<file path="src/rtl/node_pkg.sv">
// node_pkg: shared encodings for the TIS-100 node sequencer and its datapath bundle.
package node_pkg;
   localparam int WORD_W = 18;
   localparam int NPORT = 4;
   localparam int OP_LSB = 0;
   localparam int SRC_LSB = 4;
   localparam int DST_LSB = 7;
   localparam int IMM_LSB = 10;

   localparam logic [3:0] OP_NOP = 4'd0;
   localparam logic [3:0] OP_MOV = 4'd1;
   localparam logic [3:0] OP_SWP = 4'd2;
   localparam logic [3:0] OP_SAV = 4'd3;
   localparam logic [3:0] OP_ADD = 4'd4;
   localparam logic [3:0] OP_SUB = 4'd5;
   localparam logic [3:0] OP_NEG = 4'd6;
   localparam logic [3:0] OP_JMP = 4'd7;
   localparam logic [3:0] OP_JEZ = 4'd8;
   localparam logic [3:0] OP_JNZ = 4'd9;
   localparam logic [3:0] OP_JGZ = 4'd10;
   localparam logic [3:0] OP_JLZ = 4'd11;
   localparam logic [3:0] OP_JRO = 4'd12;

   localparam logic [2:0] SRC_ACC = 3'b100;
   localparam logic [2:0] SRC_ZERO = 3'b111;
   localparam logic [2:0] DST_ACC = 3'b100;
   localparam logic [2:0] DST_BAK = 3'b101;
   localparam logic [2:0] DST_NIL = 3'b110;

   localparam logic [1:0] SWPA_MOV = 2'b00;
   localparam logic [1:0] SWPA_ALU = 2'b01;
   localparam logic [1:0] SWPA_ZERO = 2'b10;
   localparam logic [1:0] SWPA_BAK = 2'b11;

   localparam logic [1:0] ALU_ADD = 2'b00;
   localparam logic [1:0] ALU_SUB = 2'b01;
   localparam logic [1:0] ALU_NEG = 2'b10;

   typedef enum logic [1:0] {ST_LOAD = 2'b00, ST_RUN = 2'b01, ST_WAIT = 2'b10} state_e;

   typedef struct packed {
      logic       swp;
      logic [1:0] swpa;
      logic       swpb;
      logic       jmp;
      logic [1:0] alu;
      logic [2:0] src;
      logic [2:0] dst;
      logic [7:0] imm;
   } ctrl_t;

   localparam ctrl_t CTRL_IDLE = '{swp: 1'b0, swpa: SWPA_ZERO, swpb: 1'b0, jmp: 1'b1,
                                   alu: 2'b00, src: 3'b000, dst: DST_NIL, imm: 8'd0};
endpackage

</file>
<file path="src/rtl/node_control_if.sv">
// node_control_if: input/output port handshakes between a node and its neighbours.
interface node_control_if;
   import node_pkg::*;
   logic [NPORT-1:0] in_valid;
   logic [NPORT-1:0] in_ack;
   logic [NPORT-1:0] out_valid;
   logic [NPORT-1:0] out_ack;
   modport master (output in_valid, out_ack, input in_ack, out_valid);
   modport slave (input in_valid, out_ack, output in_ack, out_valid);
endinterface

</file>
<file path="src/rtl/node_prog_mem.sv">
// node_prog_mem: program store with async read; tracks highest written address + 1.
module node_prog_mem
   import node_pkg::*;
#(
   parameter int DEPTH = 16,
   parameter int AW = 4
) (
   input  logic              clk,
   input  logic              rst_n,
   input  logic              we_i,
   input  logic [AW-1:0]     addr_i,
   input  logic [WORD_W-1:0] data_i,
   input  logic [AW-1:0]     raddr_i,
   output logic [WORD_W-1:0] rdata_o,
   output logic [AW:0]       len_o
);
   logic [WORD_W-1:0] mem_q [DEPTH];
   logic [AW:0] len_q, len_d, nxt;
   logic ok;

   assign nxt = {1'b0, addr_i} + (AW+1)'(1);
   assign ok = {1'b0, addr_i} < (AW+1)'(DEPTH);
   assign len_d = (we_i && ok && nxt > len_q) ? nxt : len_q;
   assign rdata_o = mem_q[raddr_i];
   assign len_o = len_q;

   always_ff @(posedge clk) begin
      if (we_i && ok) mem_q[addr_i] <= data_i;
   end

   always_ff @(posedge clk) begin
      if (!rst_n) len_q <= '0;
      else len_q <= len_d;
   end
endmodule

</file>
<file path="src/rtl/node_control.sv">
// node_control: TIS-100 node sequencer; decodes one instruction per cycle into the
// datapath bundle, resolves jumps against ACC and stalls on port handshakes.
module node_control
   import node_pkg::*;
#(
   parameter int DEPTH = 16,
   parameter int AW = 4
) (
   input  logic              clk,
   input  logic              rst_n,
   input  logic              run,
   input  logic              prog_we,
   input  logic [AW-1:0]     prog_addr,
   input  logic [WORD_W-1:0] prog_data,
   node_control_if.slave     ports,
   input  logic [7:0]        ACCond,
   output logic              SwpActiveReg,
   output logic [1:0]        SwpinA,
   output logic              SwpinB,
   output logic              jmpInstr,
   output logic [1:0]        ALUdesk,
   output logic [13:0]       datainstr,
   output logic [AW-1:0]     pc,
   output logic [1:0]        state
);
   state_e state_q, state_d;
   logic [AW-1:0] pc_q, pc_d, adv, jt_pc, jro_pc, pc_nxt;
   logic [NPORT-1:0] out_valid_q, out_valid_d, out_set;
   logic [WORD_W-1:0] word;
   logic [AW:0] len, inc, lenm1;
   logic [3:0] op;
   logic [2:0] fsrc, fdst;
   logic [7:0] fimm;
   logic signed [AW+8:0] jro_s;
   logic exec, rd, wr, stall, commit, z, taken;
   ctrl_t dec, ctrl;

   node_prog_mem #(.DEPTH(DEPTH), .AW(AW)) u_mem (
      .clk(clk), .rst_n(rst_n), .we_i(prog_we && state_q == ST_LOAD), .addr_i(prog_addr),
      .data_i(prog_data), .raddr_i(pc_q), .rdata_o(word), .len_o(len)
   );

   assign op = word[OP_LSB +: 4];
   assign fsrc = word[SRC_LSB +: 3];
   assign fdst = word[DST_LSB +: 3];
   assign fimm = word[IMM_LSB +: 8];

   always_comb begin
      dec = '0;
      dec.imm = fimm;
      case (op)
         OP_MOV: begin dec.src = fsrc; dec.dst = fdst; dec.swpa = SWPA_MOV; end
         OP_SWP: begin dec.swp = 1'b1; dec.swpa = SWPA_BAK; dec.swpb = 1'b1; end
         OP_SAV: begin dec.src = SRC_ACC; dec.dst = DST_BAK; end
         OP_ADD: begin dec.src = fsrc; dec.dst = DST_ACC; dec.swpa = SWPA_ALU; dec.alu = ALU_ADD; end
         OP_SUB: begin dec.src = fsrc; dec.dst = DST_ACC; dec.swpa = SWPA_ALU; dec.alu = ALU_SUB; end
         OP_NEG: begin dec.src = SRC_ZERO; dec.dst = DST_ACC; dec.swpa = SWPA_ALU; dec.alu = ALU_NEG; end
         OP_JMP, OP_JEZ, OP_JNZ, OP_JGZ, OP_JLZ, OP_JRO: dec.jmp = 1'b1;
         default: dec.dst = DST_NIL;
      endcase
   end

   // Only MOV/ADD/SUB honour an encoded source, and only MOV can target an output port.
   assign rd = (op == OP_MOV || op == OP_ADD || op == OP_SUB) && !fsrc[2];
   assign wr = op == OP_MOV && !fdst[2];
   assign stall = (rd && !ports.in_valid[fsrc[1:0]]) ||
                  (wr && out_valid_q[fdst[1:0]] && !ports.out_ack[fdst[1:0]]);
   assign exec = state_q != ST_LOAD && run && len != '0;
   assign commit = exec && !stall;

   always_comb begin
      ctrl = !exec ? CTRL_IDLE : dec;
      ctrl.jmp = ctrl.jmp || (exec && stall);
      ctrl.swp = ctrl.swp && !(exec && stall);
   end

   assign z = ACCond == 8'd0;
   assign taken = op == OP_JMP || (op == OP_JEZ && z) || (op == OP_JNZ && !z) ||
                  (op == OP_JGZ && !ACCond[7] && !z) || (op == OP_JLZ && ACCond[7]);
   assign inc = {1'b0, pc_q} + (AW+1)'(1);
   assign lenm1 = len - (AW+1)'(1);
   assign adv = inc == len ? '0 : inc[AW-1:0];
   assign jt_pc = {1'b0, fimm[AW-1:0]} >= len ? '0 : fimm[AW-1:0];
   assign jro_s = $signed({9'b0, pc_q}) + $signed({{(AW+1){fimm[7]}}, fimm});
   assign jro_pc = jro_s[AW+8] ? '0 : (jro_s >= $signed({8'b0, len})) ? lenm1[AW-1:0] : jro_s[AW-1:0];
   assign pc_nxt = op == OP_JRO ? jro_pc : taken ? jt_pc : adv;

   assign out_set = (commit && wr) ? NPORT'(1) << fdst[1:0] : '0;
   assign out_valid_d = (out_valid_q & ~ports.out_ack) | out_set;
   assign state_d = state_q == ST_LOAD ? (run ? ST_RUN : ST_LOAD) :
                    !run ? ST_LOAD : (exec && stall) ? ST_WAIT : ST_RUN;
   assign pc_d = commit ? pc_nxt : exec ? pc_q : '0;

   always_ff @(posedge clk) begin
      if (!rst_n) begin
         state_q <= ST_LOAD;
         pc_q <= '0;
         out_valid_q <= '0;
      end else begin
         state_q <= state_d;
         pc_q <= pc_d;
         out_valid_q <= out_valid_d;
      end
   end

   assign ports.in_ack = (commit && rd) ? NPORT'(1) << fsrc[1:0] : '0;
   assign ports.out_valid = out_valid_q;
   assign SwpActiveReg = ctrl.swp;
   assign SwpinA = ctrl.swpa;
   assign SwpinB = ctrl.swpb;
   assign jmpInstr = ctrl.jmp;
   assign ALUdesk = ctrl.alu;
   assign datainstr = {ctrl.imm, ctrl.dst, ctrl.src};
   assign pc = pc_q;
   assign state = state_q;
endmodule

</file>
<file path="src/flat_wrapper.sv">
// flat-port wrapper written by rule: the top's interface ports become plain ports
module node_control_flat import node_pkg::*;
#(
   parameter int DEPTH = 16,
   parameter int AW = 4
)
  (clk, rst_n, run, prog_we, prog_addr, prog_data, ACCond, SwpActiveReg, SwpinA, SwpinB, jmpInstr, ALUdesk, datainstr, pc, state, ports_in_valid, ports_out_ack, ports_in_ack, ports_out_valid);
  node_control_if ports_i ();
  input  logic clk;
  input  logic rst_n;
  input  logic run;
  input  logic prog_we;
  input  logic [AW-1:0] prog_addr;
  input  logic [WORD_W-1:0] prog_data;
  input  logic [7:0] ACCond;
  output logic SwpActiveReg;
  output logic [1:0] SwpinA;
  output logic SwpinB;
  output logic jmpInstr;
  output logic [1:0] ALUdesk;
  output logic [13:0] datainstr;
  output logic [AW-1:0] pc;
  output logic [1:0] state;
  input wire logic [$bits(ports_i.in_valid)-1:0] ports_in_valid;
  input wire logic [$bits(ports_i.out_ack)-1:0] ports_out_ack;
  output wire logic [$bits(ports_i.in_ack)-1:0] ports_in_ack;
  output wire logic [$bits(ports_i.out_valid)-1:0] ports_out_valid;
  assign ports_i.in_valid = ports_in_valid;
  assign ports_i.out_ack = ports_out_ack;
  assign ports_in_ack = ports_i.in_ack;
  assign ports_out_valid = ports_i.out_valid;
  node_control #(.DEPTH(DEPTH), .AW(AW)) u_core (.clk(clk), .rst_n(rst_n), .run(run), .prog_we(prog_we), .prog_addr(prog_addr), .prog_data(prog_data), .ports(ports_i), .ACCond(ACCond), .SwpActiveReg(SwpActiveReg), .SwpinA(SwpinA), .SwpinB(SwpinB), .jmpInstr(jmpInstr), .ALUdesk(ALUdesk), .datainstr(datainstr), .pc(pc), .state(state));
endmodule
</file>
<file path="config.mk">
export PLATFORM = ihp-sg13g2
export DESIGN_NAME = node_control_flat
export DESIGN_NICKNAME = d
export VERILOG_FILES = /design/src/rtl/node_pkg.sv /design/src/rtl/node_control_if.sv /design/src/rtl/node_prog_mem.sv /design/src/rtl/node_control.sv /design/src/flat_wrapper.sv
export SDC_FILE = /design/constraint.sdc
export NUM_CORES = 1
export LEC_CHECK = 0
export ABC_AREA = 1
export BUFFER_PORTS_ARGS = -buffer_cell sg13g2_buf_2
export CORE_MARGIN = 20
export CORE_UTILIZATION = 40
export CTS_CLUSTER_DIAMETER = 30
export DETAILED_ROUTE_END_ITERATION = 7
export HOLD_SLACK_MARGIN = 0.06
export PLACE_DENSITY_LB_ADDON = 0.12
export SYNTH_ARGS = -nofsm -noshare
export SYNTH_HDL_FRONTEND = slang
export SYNTH_HIERARCHICAL = 1
export SYNTH_SLANG_ARGS = --single-unit
</file>
<file path="constraint.sdc">
create_clock -name clk -period 2.1 [get_ports clk]
set_clock_uncertainty 0.2 [all_clocks]
set_input_delay 0.21 -clock clk [delete_from_list [all_inputs] [get_ports clk]]
set_output_delay 0.21 -clock clk [all_outputs]
set_load 0.01 [all_outputs]
</file>
# [Yosys cells after proc, flatten, opt, wreduce, memory -nomap -nowiden]
# Memory sizes are Yosys's and may differ from the RTL's. A register that Yosys moved wholly into a read port is not among the register bits.
# Cells that the tools add are included.
[word_totals] regBits=15 latchBits=0 mem_bits_rw=288 mem_bits_ro=0 input_bits=42 out_inout_bits=35 wordCells=107 n_memories=1
[memory_table] name="u_core.u_mem.mem_q" depth=16 word_bits=18 read_ports=1 rd_ports_with_merged_regs=1 write_ports=1 line_no="node_prog_mem.sv:17" source="logic [WORD_W-1:0] mem_q [DEPTH];"
[classes] n_addsub=4 n_mul=0 n_div=0 order_cmp=5 n_eq_ne=14 n_shift=2 mux=31 n_bitwise=3 reduce_logical=43
[ops] cell="$mux W4" n=12
[ops] cell="$mux W21" n=1
[ops] cell="$eq A4 B4 Y1 const B" n=5
[ops] cell="$logic_and A1 B1 Y1" n=19
[ops] cell="$eq A4 B3 Y1 const B" n=4
[ops] cell="$pmux W3 S4" n=1
[ops] cell="$add A4 B1 Y5 const B" n=2
[ops] cell="$add A5 B8 Y9" n=1
[ops] cell="$ge A9 B6 Y1" n=1
[ops] cell="$pmux W3 S3" n=1
[ops] cell="$eq A4 B2 Y1 const B" n=2
[ops] cell="$logic_not A1 Y1" n=8
[ops] cell="$logic_not A8 Y1" n=1
[ops] cell="$logic_or A1 B1 Y1" n=8
[ops] cell="$mux W1" n=8
[ops] cell="$pmux W2 S2" n=2
[ops] cell="$shl A1 B2 Y4 const A" n=2
[ops] cell="$reduce_or A7 Y1" n=1
[ops] cell="$bmux W1 S2" n=3
[ops] cell="$lt A2 B3 Y1 const B" n=2
[ops] cell="$mux W2" n=3
[ops] cell="$reduce_or A3 Y1" n=2
[ops] cell="$reduce_or A6 Y1" n=1
[ops] cell="$eq A5 B5 Y1" n=1
[ops] cell="other kinds (11)" n=11

# [Logic depth before layout (Yosys ltp)]
# Gate-level depths: netlist (run 1).
[depth] ltp_word=11 mapped_depth=23 ltp_nobuf=21

# [Modules after synthesis]
# Netlist (run 1), hierarchy kept.
[modules_own_cells] module="node_prog_mem" instances=1 cells_per_inst=1651 area_per_inst_um2=25914.5 seq_area_each_um2=14353.7
[modules_own_cells] module="node_control" instances=1 cells_per_inst=267 area_per_inst_um2=2645.2 seq_area_each_um2=489.9

# [Worst setup path after synthesis (run 1)]
# OpenSTA, ideal clock, no wires.
[synth_timing] path_type="register to output" startpoint="register u_core/pc[2] (netlist name)" endpoint="output ports_in_ack[0]" arrival_time_ns=1.928 required_time_ns=1.690 slack_ns=-0.238 path_stages_with_launch=16 n_path_buf=3 cell_sequence="dfrbpq_1 > buf_2 > buf_2 > buf_2 > o21ai_1 > o21ai_1 > a22oi_1 > o21ai_1 > nor2_1 > nor2b_1 > inv_1 > o21ai_1 > nand3b_1 > nand3_1 > nand3b_1 > nor3_1"
[synth_lines] element="to (decl)" line_no="flat_wrapper.sv:26" source="output wire logic [$bits(ports_i.in_ack)-1:0] ports_in_ack;"

==> results of run 1 <==
==> state kept, by name, indices dropped and copies added (netlist names) <==
name,flops
u_core/u_mem/mem_q,288
u_core/u_mem/len_o,5
u_core/pc,4
u_core/ports.out_valid,4
u_core/state,2
==> layer usage <==
layer / global-route usage / vias up
Metal1: - / 8018
Metal2: 0.225 / 7048
Metal3: 0.159 / 272
Metal4: 0.000408 / 0
Metal5: 0 / -
==> synthesized netlist by cell type (all sizes together) <==
| cell type | number | area share |
|---|---|---|
| dfrbpq | 303 | 0.52 |
| nand4 | 4 | 0.0015 |
| buf | 145 | 0.057 |
| nor2 | 67 | 0.018 |
| o21ai | 393 | 0.12 |
| xor2 | 3 | 0.0015 |
| a22oi | 19 | 0.0072 |
| nor3 | 11 | 0.0037 |
| nand2b | 25 | 0.0083 |
| nand3b | 3 | 0.0013 |
| xnor2 | 11 | 0.0056 |
| nand3 | 152 | 0.048 |
| tiehi | 2 | 0.00051 |
| and2 | 17 | 0.0054 |
| a21oi | 143 | 0.046 |
| inv | 145 | 0.028 |
| nand2 | 463 | 0.12 |
| nor2b | 12 | 0.0039 |
==> area by class of cell <==
class,count,area [sq um],share of cell area
clock buffers,139,6070,0.144
clock inverters,60,397,0.00940
inverters,145,862,0.0204
multi-input cells,1323,11600,0.275
flip-flops and latches,303,14900,0.351
tie cells,303,2200,0.0520
repair buffers,535,6260,0.148
==> kinds of logic after synthesis <==
| group | share of synthesized area |
|---|---|
| and+or+nand+nor | 0.210 |
| AOI/OAI and AO/OA | 0.178 |
| DFF | 0.520 |
| buffers and inverters | 0.0851 |
| xor gates and xnor gates | 0.00712 |
| other | 0.000508 |
==> repair_timing <==
action                                  in CTS  in global routing
endpoints found under the setup margin      35                 48
resized for setup                          135                 78
hold buffers                                29                  0
hold endpoints to repair                   201                  0
setup buffers                               39                 22
pin swaps                                   50                 40
==> stage by stage <==
step | hold WS (ps) | power [mW] | area (sq um) | TNS [ps]
after floorplan | 65.4 | 11.1 | 31100 | -863
after global placement | 76.5 | 11.9 | 33600 | -6550
after detailed placement | 81.1 | 11.9 | 33600 | -7610
after CTS | 76.6 | 24.6 | 41600 | -16430
after global routing | 97.9 | 25.4 | 42300 | -22780
final | 84.6 | 24.6 | 42300 | -15800
==> report_power, final <==
part           internal (mW)  switching (mW)
combinational           1.15            1.34
sequential              9.37           0.412
clock                   9.29            3.08
total                   19.8            4.83
==> worst max-delay path, delay by kind of cell (launching register included) <==
kind / cells / cell delay [ps]
compound gates: 2 / 220
buf+inv: 15 / 1090
flops: 1 / 230
simple gates: 6 / 480
==> worst paths after layout <==
path	slack (ps)	endpoint
worst max register to register	-520	u_core/pc[2]
worst min register to register	80	u_core/u_mem/mem_q[2][0]
worst max-delay path	-750	datainstr[4]
worst min-delay path	80	u_core/u_mem/mem_q[2][0]
==> flow_metrics.py, run 1 <==
metrics = {
    "detailed_routing": {
        "wl_metal4_um": 1630,
        "ant_nets": 0,
        "drt-wirelength-per-cell_um": 24.6,
        "drt-initial-drc-count": 740,
        "drt_first_pass_iters": 4,
        "highest_layer": "Metal4",
        "dr_total_vias": 15338,
        "wl_metal2_um": 35900,
        "viasPerCell": 5.46,
        "wl_metal3_um": 31400,
        "routed_wl_um": 69000,
        "drc": 0,
    },
    "worst_setup_path": {
        "worstPathRequired_ps": 1690,
        "r2r_start": "u_core/pc[2]",
        "critPathLaunch": "u_core/pc[2]",
        "crit_arrival_ps": 2440,
        "path_class": "flop to primary output",
        "cpMostUsedCell": "buf_1",
        "ff2ff_path_depth": 22,
        "crit_path_end_kind": "primary output",
        "crit_slowest_cell": "dfrbpq_2",
        "start_kind": "flop",
        "crit_chain": "buf_8 > inv_16 > buf_8 > buf_16 > buf_16 > buf_8 > nand2_1 > nand3_1 > nand3_1 > and2_1 > a22oi_1 > nand2b_1 > nor2b_2 > inv_2 > buf_1 > buf_1 > buf_2 > buf_1 > buf_1 > buf_1 > buf_1 > o21ai_1 > buf_2",
        "cp_max_fo": 8,
        "critPathMaxStageDelay_ps": 230,
    },
    "clock_network": {
        "clock-sinks": 303,
        "clock_path_buffers": 3,
        "root_buffer": "buf_8",
        "insertion_delay_ps": 420,
        "cts_made_buffers": 118,
        "htreeDepth": 4,
        "clk_pin_slew_worst_paths_ps": 20,
        "tritoncts": "done",
    },
    "status": {
        "status": "finished, violations left",
        "violations": "max-fanout violations, negative setup slack",
    },
    "yosys": {
        "synth_cells": 1918,
        "avgSynthCellArea_sq_um": 14.9,
        "yosysSeqAreaShare": 0.520,
        "netlist_area_sq_um": 28600,
        "synth_seq_cells": 303,
        "netlist-cell-type-count": 30,
        "yosys_warnings": 5,
    },
    "grt": {
        "grt.overflow.total": 0,
        "grt_max_degree": 17,
        "first_global_vias": 15425,
        "grt_usage": 0.0946,
        "grt_pass1_wl_um": 105000,
        "grt_antenna_before_repair": 0,
    },
    "floorplan": {
        "die-height_um": 307,
        "io_pins": 77,
        "die_area_sq_um": 94400,
        "die_w_um": 307,
        "core-area_sq_um": 69600,
        "rows": 69,
        "n_tap_cell": 0,
        "start_util": 0.410,
    },
    "placed_design": {
        "pre_cts_ws_ps": -499,
        "port_buffers": 76,
        "dp_hpwl_um": 50000,
        "dp_cells": 2528,
        "place.gp.congestion": 0.474,
    },
    "pwr": {
        "power.density_nw_per_um2": 583,
        "p_leak_nw": 2050,
        "ir_worst_vdd_v": 0.0259,
    },
    "sta": {
        "finalCriticalPeriod_ps": 2850,
        "setup_viol": 34,
        "rsz0062_at_grt": "yes",
        "hold_viol": 0,
        "fmaxAchievable_mhz": 351,
        "worst_slew_pin_slew_ps": 510,
        "drv_slew": 0,
        "worst_slack_ps": -750,
        "max-slew-margin-rel": 0.796,
        "fin_crit_sh": 1.36,
        "drv_fanout": 1,
    },
    "min_path": {
        "hp-start": "u_core/u_mem/mem_q[2][0]",
        "hold_path_depth": 2,
        "holdCritPathClass": "flop to flop",
    },
    "final_layout": {
        "mostFrequentLayoutCell": "nand2_1",
        "final_util": 0.607,
        "fin_nets": 2771,
        "diodes": 0,
        "instances_no_fill": 2808,
        "syn2layout_area_growth_pct": 48.0,
        "nFillCells": 3729,
        "drive_above_1_share": 0.188,
        "final_cell_mix": "432 x nand2_1, 393 x o21ai_1, 303 x tiehi",
    },
    "flow_run": {
        "maxCapViolCount": 0,
    },
}
Note: power is estimated with default switching activity, not from simulation.
==> run 2, diff against run 1 <==
- CORE_ASPECT_RATIO: not set -> 1.75
- CTS_CLUSTER_DIAMETER: 30 -> not set
- SYNTH_HIERARCHICAL: 1 -> not set
==> flow_metrics.py, run 2 <==
metrics = {
    "detailed_routing": {
        "ant_nets": 0,
        "drt-initial-drc-count": 809,
        "drt-wirelength-per-cell_um": 27.1,
        "routed_wl_um": 71600,
        "viasPerCell": 5.70,
        "dr_total_vias": 15038,
        "drt_first_pass_iters": 4,
        "drc": 0,
    },
    "flow_run": {
        "maxCapViolCount": 0,
    },
    "final_layout": {
        "drive_above_1_share": 0.142,
        "syn2layout_area_growth_pct": 29.0,
        "fin_nets": 2682,
        "largest_register": "u_core.u_mem.mem_q",
        "diodes": 0,
        "final_cell_mix": "447 x nand2_1, 395 x o21ai_1, 307 x tiehi",
        "nFillCells": 4173,
        "largest_reg_flops": 288,
        "mostFrequentLayoutCell": "nand2_1",
    },
    "grt": {
        "grt_antenna_before_repair": 0,
        "first_global_vias": 14776,
        "use_metal3": 0.130,
        "grt_pass1_wl_um": 107000,
        "grtUsagemetal4": 0.00576,
        "top_usage_layer": "Metal2",
        "grt_usage": 0.0972,
        "grt.overflow.total": 0,
        "grt_max_degree": 9,
        "use_metal2": 0.266,
    },
    "yosys": {
        "ys_top_cells_by_count": "458 x nand2_1, 395 x o21ai_1, 307 x dfrbpq_1",
        "netlist-cell-type-count": 37,
        "yosys_warnings": 1,
        "synth_top_cells_by_area": "dfrbpq_1 52%, o21ai_1 12%, nand2_1 11%",
        "synth_top_area_cell": "dfrbpq_1",
        "post-synth-top-count-cell": "nand2_1",
        "synth_top_area_frac": 0.516,
        "ys.flop_type": "dfrbpq_1",
        "synth_cells": 1947,
        "netlist_area_sq_um": 29100,
        "avgSynthCellArea_sq_um": 15.0,
        "yosysSeqAreaShare": 0.516,
        "synth_seq_cells": 307,
    },
    "clock_network": {
        "root_buffer": "buf_16",
        "htreeDepth": 3,
        "tritoncts": "done",
        "cts_made_buffers": 48,
        "clock-sinks": 307,
        "insertion_delay_ps": 280,
        "clock_path_buffers": 3,
        "clk_pin_slew_worst_paths_ps": 20,
    },
    "pwr": {
        "power.density_nw_per_um2": 458,
        "pwr-share-seq": 0.573,
        "p_int_mw": 13.8,
        "clkPwrFrac": 0.306,
        "total_power_mw": 17.2,
        "ir_worst_vdd_v": 0.0139,
        "power.share.switching": 0.196,
        "combPwrFrac": 0.121,
        "p_leak_nw": 2340,
        "netSwitchingPower_mw": 3.38,
    },
    "worst_setup_path": {
        "critPathMaxStageDelay_ps": 250,
        "path_class": "flop to primary output",
        "crit_arrival_ps": 2230,
        "cp.buffers_inverters": 5,
        "ff2ff_path_depth": 23,
        "cp_max_fo": 8,
        "start_kind": "flop",
        "cpMostUsedCell": "o21ai_1",
        "crit_path_end_kind": "primary output",
        "critical_path_depth": 17,
        "worstPathRequired_ps": 1690,
        "cpLargestDelayFamily": "compound AO/OA/AOI/OAI gates",
        "critPathCapture": "ports_in_ack[2]",
        "crit_chain": "buf_8 > buf_16 > buf_16 > o21ai_1 > o21ai_1 > a22oi_1 > o21ai_1 > buf_8 > nor2b_2 > nand2_2 > nand4_1 > nand4_1 > o21ai_1 > nor2_2 > nand2b_2 > nor3_2 > buf_2",
        "crit_slowest_cell": "dfrbpq_2",
        "r2r_setup_slack_ps": -470,
    },
    "min_path": {
        "holdCritPathClass": "primary input to flop",
    },
    "sta": {
        "max-slew-margin-rel": 0.870,
        "fin_crit_sh": 1.26,
        "rsz0062_at_grt": "yes",
        "drv_slew": 0,
        "worst_slack_ps": -539,
        "hold_viol": 0,
        "finalCriticalPeriod_ps": 2640,
        "fmaxAchievable_mhz": 379,
        "fin_hold_ws_ps": 81.8,
        "drv_fanout": 0,
        "setup_viol": 31,
        "worst_slew_pin_slew_ps": 326,
    },
    "status": {
        "status": "finished, violations left",
        "violations": "negative setup slack",
    },
    "floorplan": {
        "n_tap_cell": 0,
        "rows": 93,
        "io_pins": 77,
        "die_w_um": 244,
        "core-area_sq_um": 71500,
        "start_util": 0.407,
        "die-height_um": 397,
        "die_area_sq_um": 96900,
    },
    "placed_design": {
        "place.gp.congestion": 0.479,
        "dp_hpwl_um": 55500,
        "port_buffers": 76,
    },
}
-- run 2: cells by family after synthesis --
group,share of synthesized area
DFF,0.516
buffers and inverters,0.0906
other,0.000249
muxes,0.000623
xor gates and xnor gates,0.00598
AOI/OAI and AO/OA,0.173
and+or+nand+nor,0.213
-- run 2: worst min path at each step --
stage	from	end	slack, ps	depth (start not counted)
4_1_cts	prog_data[14]	u_core.u_mem.mem_q[1][14]	70	3
3_5_place_dp	u_core.u_mem.mem_q[6][7]	u_core.u_mem.mem_q[6][7]	80	2
5_1_grt	prog_data[14]	u_core.u_mem.mem_q[4][14]	70	3
2_1_floorplan	u_core.u_mem.mem_q[0][0]	u_core.u_mem.mem_q[0][0]	70	2
6_report	prog_data[14]	u_core.u_mem.mem_q[1][14]	80	3
3_3_place_gp	u_core.u_mem.mem_q[8][10]	u_core.u_mem.mem_q[8][10]	80	2
-- run 2: metrics by stage --
| step | utilization | setup slack, ps | TNS (ps) | cell area [sq um] | std cells |
|---|---|---|---|---|---|
| 2_1_floorplan | - | -55.2 | -189 | 31400 | 2253 |
| 3_3_place_gp | 0.475 | -551 | -10660 | 34000 | 2541 |
| 3_5_place_dp | 0.475 | -545 | -10660 | 34000 | 2541 |
| 4_1_cts | 0.521 | -586 | -12660 | 37300 | 2634 |
| 5_1_grt | 0.526 | -725 | -17600 | 37600 | 2640 |
| 6_report | 0.526 | -539 | -10870 | 37600 | 2640 |
-- run 2: final cells by class --
cell class / count / area, sq um / area share
Multi-Input combinational cell: 1334 / 11700 / 0.311
Sequential cell: 307 / 15000 / 0.400
Inverter: 147 / 860 / 0.0229
Timing Repair Buffer: 495 / 5530 / 0.147
Clock buffer: 50 / 2270 / 0.0603
Tie cell: 307 / 2230 / 0.0592
-- run 2: routing by layer --
layer,share of wire,wire [um],vias to the layer above
Metal1,-,-,7756
Metal2,0.59,42200,6943
Metal3,0.37,26300,337
Metal4,0.042,3010,2
Metal5,0.00028,20,-
-- run 2: tightest hold or removal path, cell delays in order --
cell     delay, ps
buf_2           60
inv_1          150
o21ai_1        100
-- run 2: power by group through the flow --
stage | sequential (mW) | clock [mW] | combinational (mW)
floorplan | 9.77 | 0 | 1.32
global placement | 9.90 | 0 | 1.90
detailed placement | 9.92 | 0 | 1.94
CTS | 9.86 | 5.30 | 2.04
global route | 9.94 | 5.51 | 2.37
finish | 9.86 | 5.27 | 2.08
-- run 2: what timing repair did --
item,4_1_cts,5_1_grt
endpoints found under the setup margin,38,43
pin swaps,22,28
hold buffers,21,0
gates resized for setup,71,53
setup buffers,29,7
hold endpoints to repair,57,0
==> run 3, diff against run 2 <==
- SKIP_LAST_GASP: not set -> 1
==> flow_metrics.py, run 3 (synthesis gave the netlist of run 2 again) <==
metrics = {
    "detailed_routing": {
        "drc": 0,
        "wl_metal4_um": 3130,
        "drt-initial-drc-count": 790,
        "dr_total_vias": 15078,
        "viasPerCell": 5.71,
        "drt_first_pass_iters": 6,
        "drt-wirelength-per-cell_um": 27.1,
        "routed_wl_um": 71500,
        "wl_metal2_um": 42000,
        "ant_nets": 0,
        "wl_metal3_um": 26300,
    },
    "sta": {
        "finalCriticalPeriod_ps": 2650,
        "worst_slack_ps": -552,
        "max-slew-margin-rel": 0.873,
        "rsz0062_at_grt": "yes",
        "fin_crit_sh": 1.26,
        "fmaxAchievable_mhz": 377,
        "drv_slew": 0,
        "worst_slew_pin_slew_ps": 319,
        "setup_viol": 31,
        "drv_fanout": 0,
        "hold_viol": 0,
    },
    "placed_design": {
        "pre_cts_ws_ps": -545,
        "port_buffers": 76,
        "place.gp.congestion": 0.479,
        "dp_hpwl_um": 55500,
        "dp_cells": 2541,
    },
    "clock_network": {
        "clock_path_buffers": 3,
        "cts_made_buffers": 48,
        "insertion_delay_ps": 280,
        "clock-sinks": 307,
        "tritoncts": "done",
        "htreeDepth": 3,
        "root_buffer": "buf_16",
        "clk_pin_slew_worst_paths_ps": 20,
    },
    "status": {
        "status": "finished, violations left",
        "violations": "negative setup slack",
    },
    "worst_setup_path": {
        "crit_path_end_kind": "primary output",
        "start_kind": "flop",
        "crit_chain": "buf_8 > buf_16 > buf_16 > o21ai_1 > o21ai_1 > a22oi_1 > o21ai_1 > buf_8 > nor2b_2 > nand2_2 > nand4_1 > nand4_1 > o21ai_1 > nor2_2 > nand2b_2 > nor3_2 > buf_2",
        "path_class": "flop to primary output",
        "crit_slowest_cell": "dfrbpq_2",
        "cpMostUsedCell": "o21ai_1",
        "crit_arrival_ps": 2240,
        "worstPathRequired_ps": 1690,
        "critPathMaxStageDelay_ps": 250,
        "cp_max_fo": 8,
    },
    "pwr": {
        "p_leak_nw": 2340,
        "power.density_nw_per_um2": 459,
        "ir_worst_vdd_v": 0.0130,
    },
    "final_layout": {
        "largest_register": "u_core.u_mem.mem_q",
        "fin_nets": 2683,
        "final_util": 0.524,
        "largest_reg_flops": 288,
        "drive_above_1_share": 0.138,
        "final_cell_mix": "449 x nand2_1, 395 x o21ai_1, 307 x tiehi",
        "diodes": 0,
        "register_area_sq_um": 15000,
        "multi_input_area_sq_um": 11600,
        "nFillCells": 4175,
        "syn2layout_area_growth_pct": 28.6,
        "instances_no_fill": 2641,
        "mostFrequentLayoutCell": "nand2_1",
    },
    "grt": {
        "grt_max_degree": 9,
        "grtUsagemetal4": 0.00576,
        "grt.overflow.total": 0,
        "first_global_vias": 14774,
        "grt_antenna_before_repair": 0,
        "use_metal3": 0.130,
        "use_metal2": 0.266,
        "grt_pass1_wl_um": 107000,
        "top_usage_layer": "Metal2",
        "grt_usage": 0.0972,
    },
    "floorplan": {
        "io_pins": 77,
        "die-height_um": 397,
        "rows": 93,
        "die_area_sq_um": 96900,
        "n_tap_cell": 0,
        "die_w_um": 244,
        "core-area_sq_um": 71500,
        "start_util": 0.407,
    },
    "min_path": {
        "holdCritPathClass": "flop to flop",
        "hp-start": "u_core.u_mem.mem_q[6][8]",
    },
    "flow_run": {
        "maxCapViolCount": 0,
    },
}
run 3: cell count changes in the layout (fill, tap and decap cells not counted), sizes merged:
cell  delta
buf      +1
run 3: cell type report:
class,count,share of cell area
Clock buffer,50,0.0605
Inverter,147,0.0229
Multi-Input combinational cell,1334,0.311
Sequential cell,307,0.401
Tie cell,307,0.0594
Timing Repair Buffer,496,0.145
run 3: critical path: cells and delay by family (launching register included):
| kind | cells | cell delay (ps) |
|---|---|---|
| AOI/OAI and AO/OA | 5 | 610 |
| and+or+nand+nor | 7 | 580 |
| buffers and inverters | 5 | 530 |
| DFF | 1 | 250 |
run 3: per-layer routing:
layer	vias up	share of wire
Metal1	7760	-
Metal2	6951	0.59
Metal3	365	0.37
Metal4	2	0.044
Metal5	-	0.00015
run 3: final timing paths:
check	to	slack, ps	cells past startpoint
max	ports_in_ack[0]	-550	17
min	u_core.u_mem.mem_q[6][8]	80	2
max reg2reg	flop	-490	23
min reg2reg	u_core.u_mem.mem_q[6][8]	80	2
run 3: what timing repair did:
| item | 4_1_cts | 5_1_grt |
|---|---|---|
| setup buffers | 29 | 7 |
| setup endpoints to repair | 38 | 43 |
| hold buffers | 21 | 0 |
| resized for setup | 69 | 36 |
| hold endpoints to repair | 57 | 0 |
| pin swaps | 22 | 28 |
run 3: report_power, final:
| group | switching, mW | total (mW) | internal, mW |
|---|---|---|---|
| Sequential | 0.407 | 9.86 | 9.45 |
| Clock | 1.80 | 5.27 | 3.46 |
| Combinational | 1.16 | 2.07 | 0.908 |
| Total | 3.37 | 17.2 | 13.8 |
run 3: through the flow:
step	total power, mW	setup TNS, ps	hold slack [ps]	instance area [sq um]
2_1_floorplan	11.1	-189	65.7	31400
3_3_place_gp	11.8	-10660	76.6	34000
3_5_place_dp	11.9	-10660	78.7	34000
4_1_cts	17.2	-12730	71.3	37300
5_1_grt	17.8	-18030	66.8	37500
6_report	17.2	-11390	83.7	37500
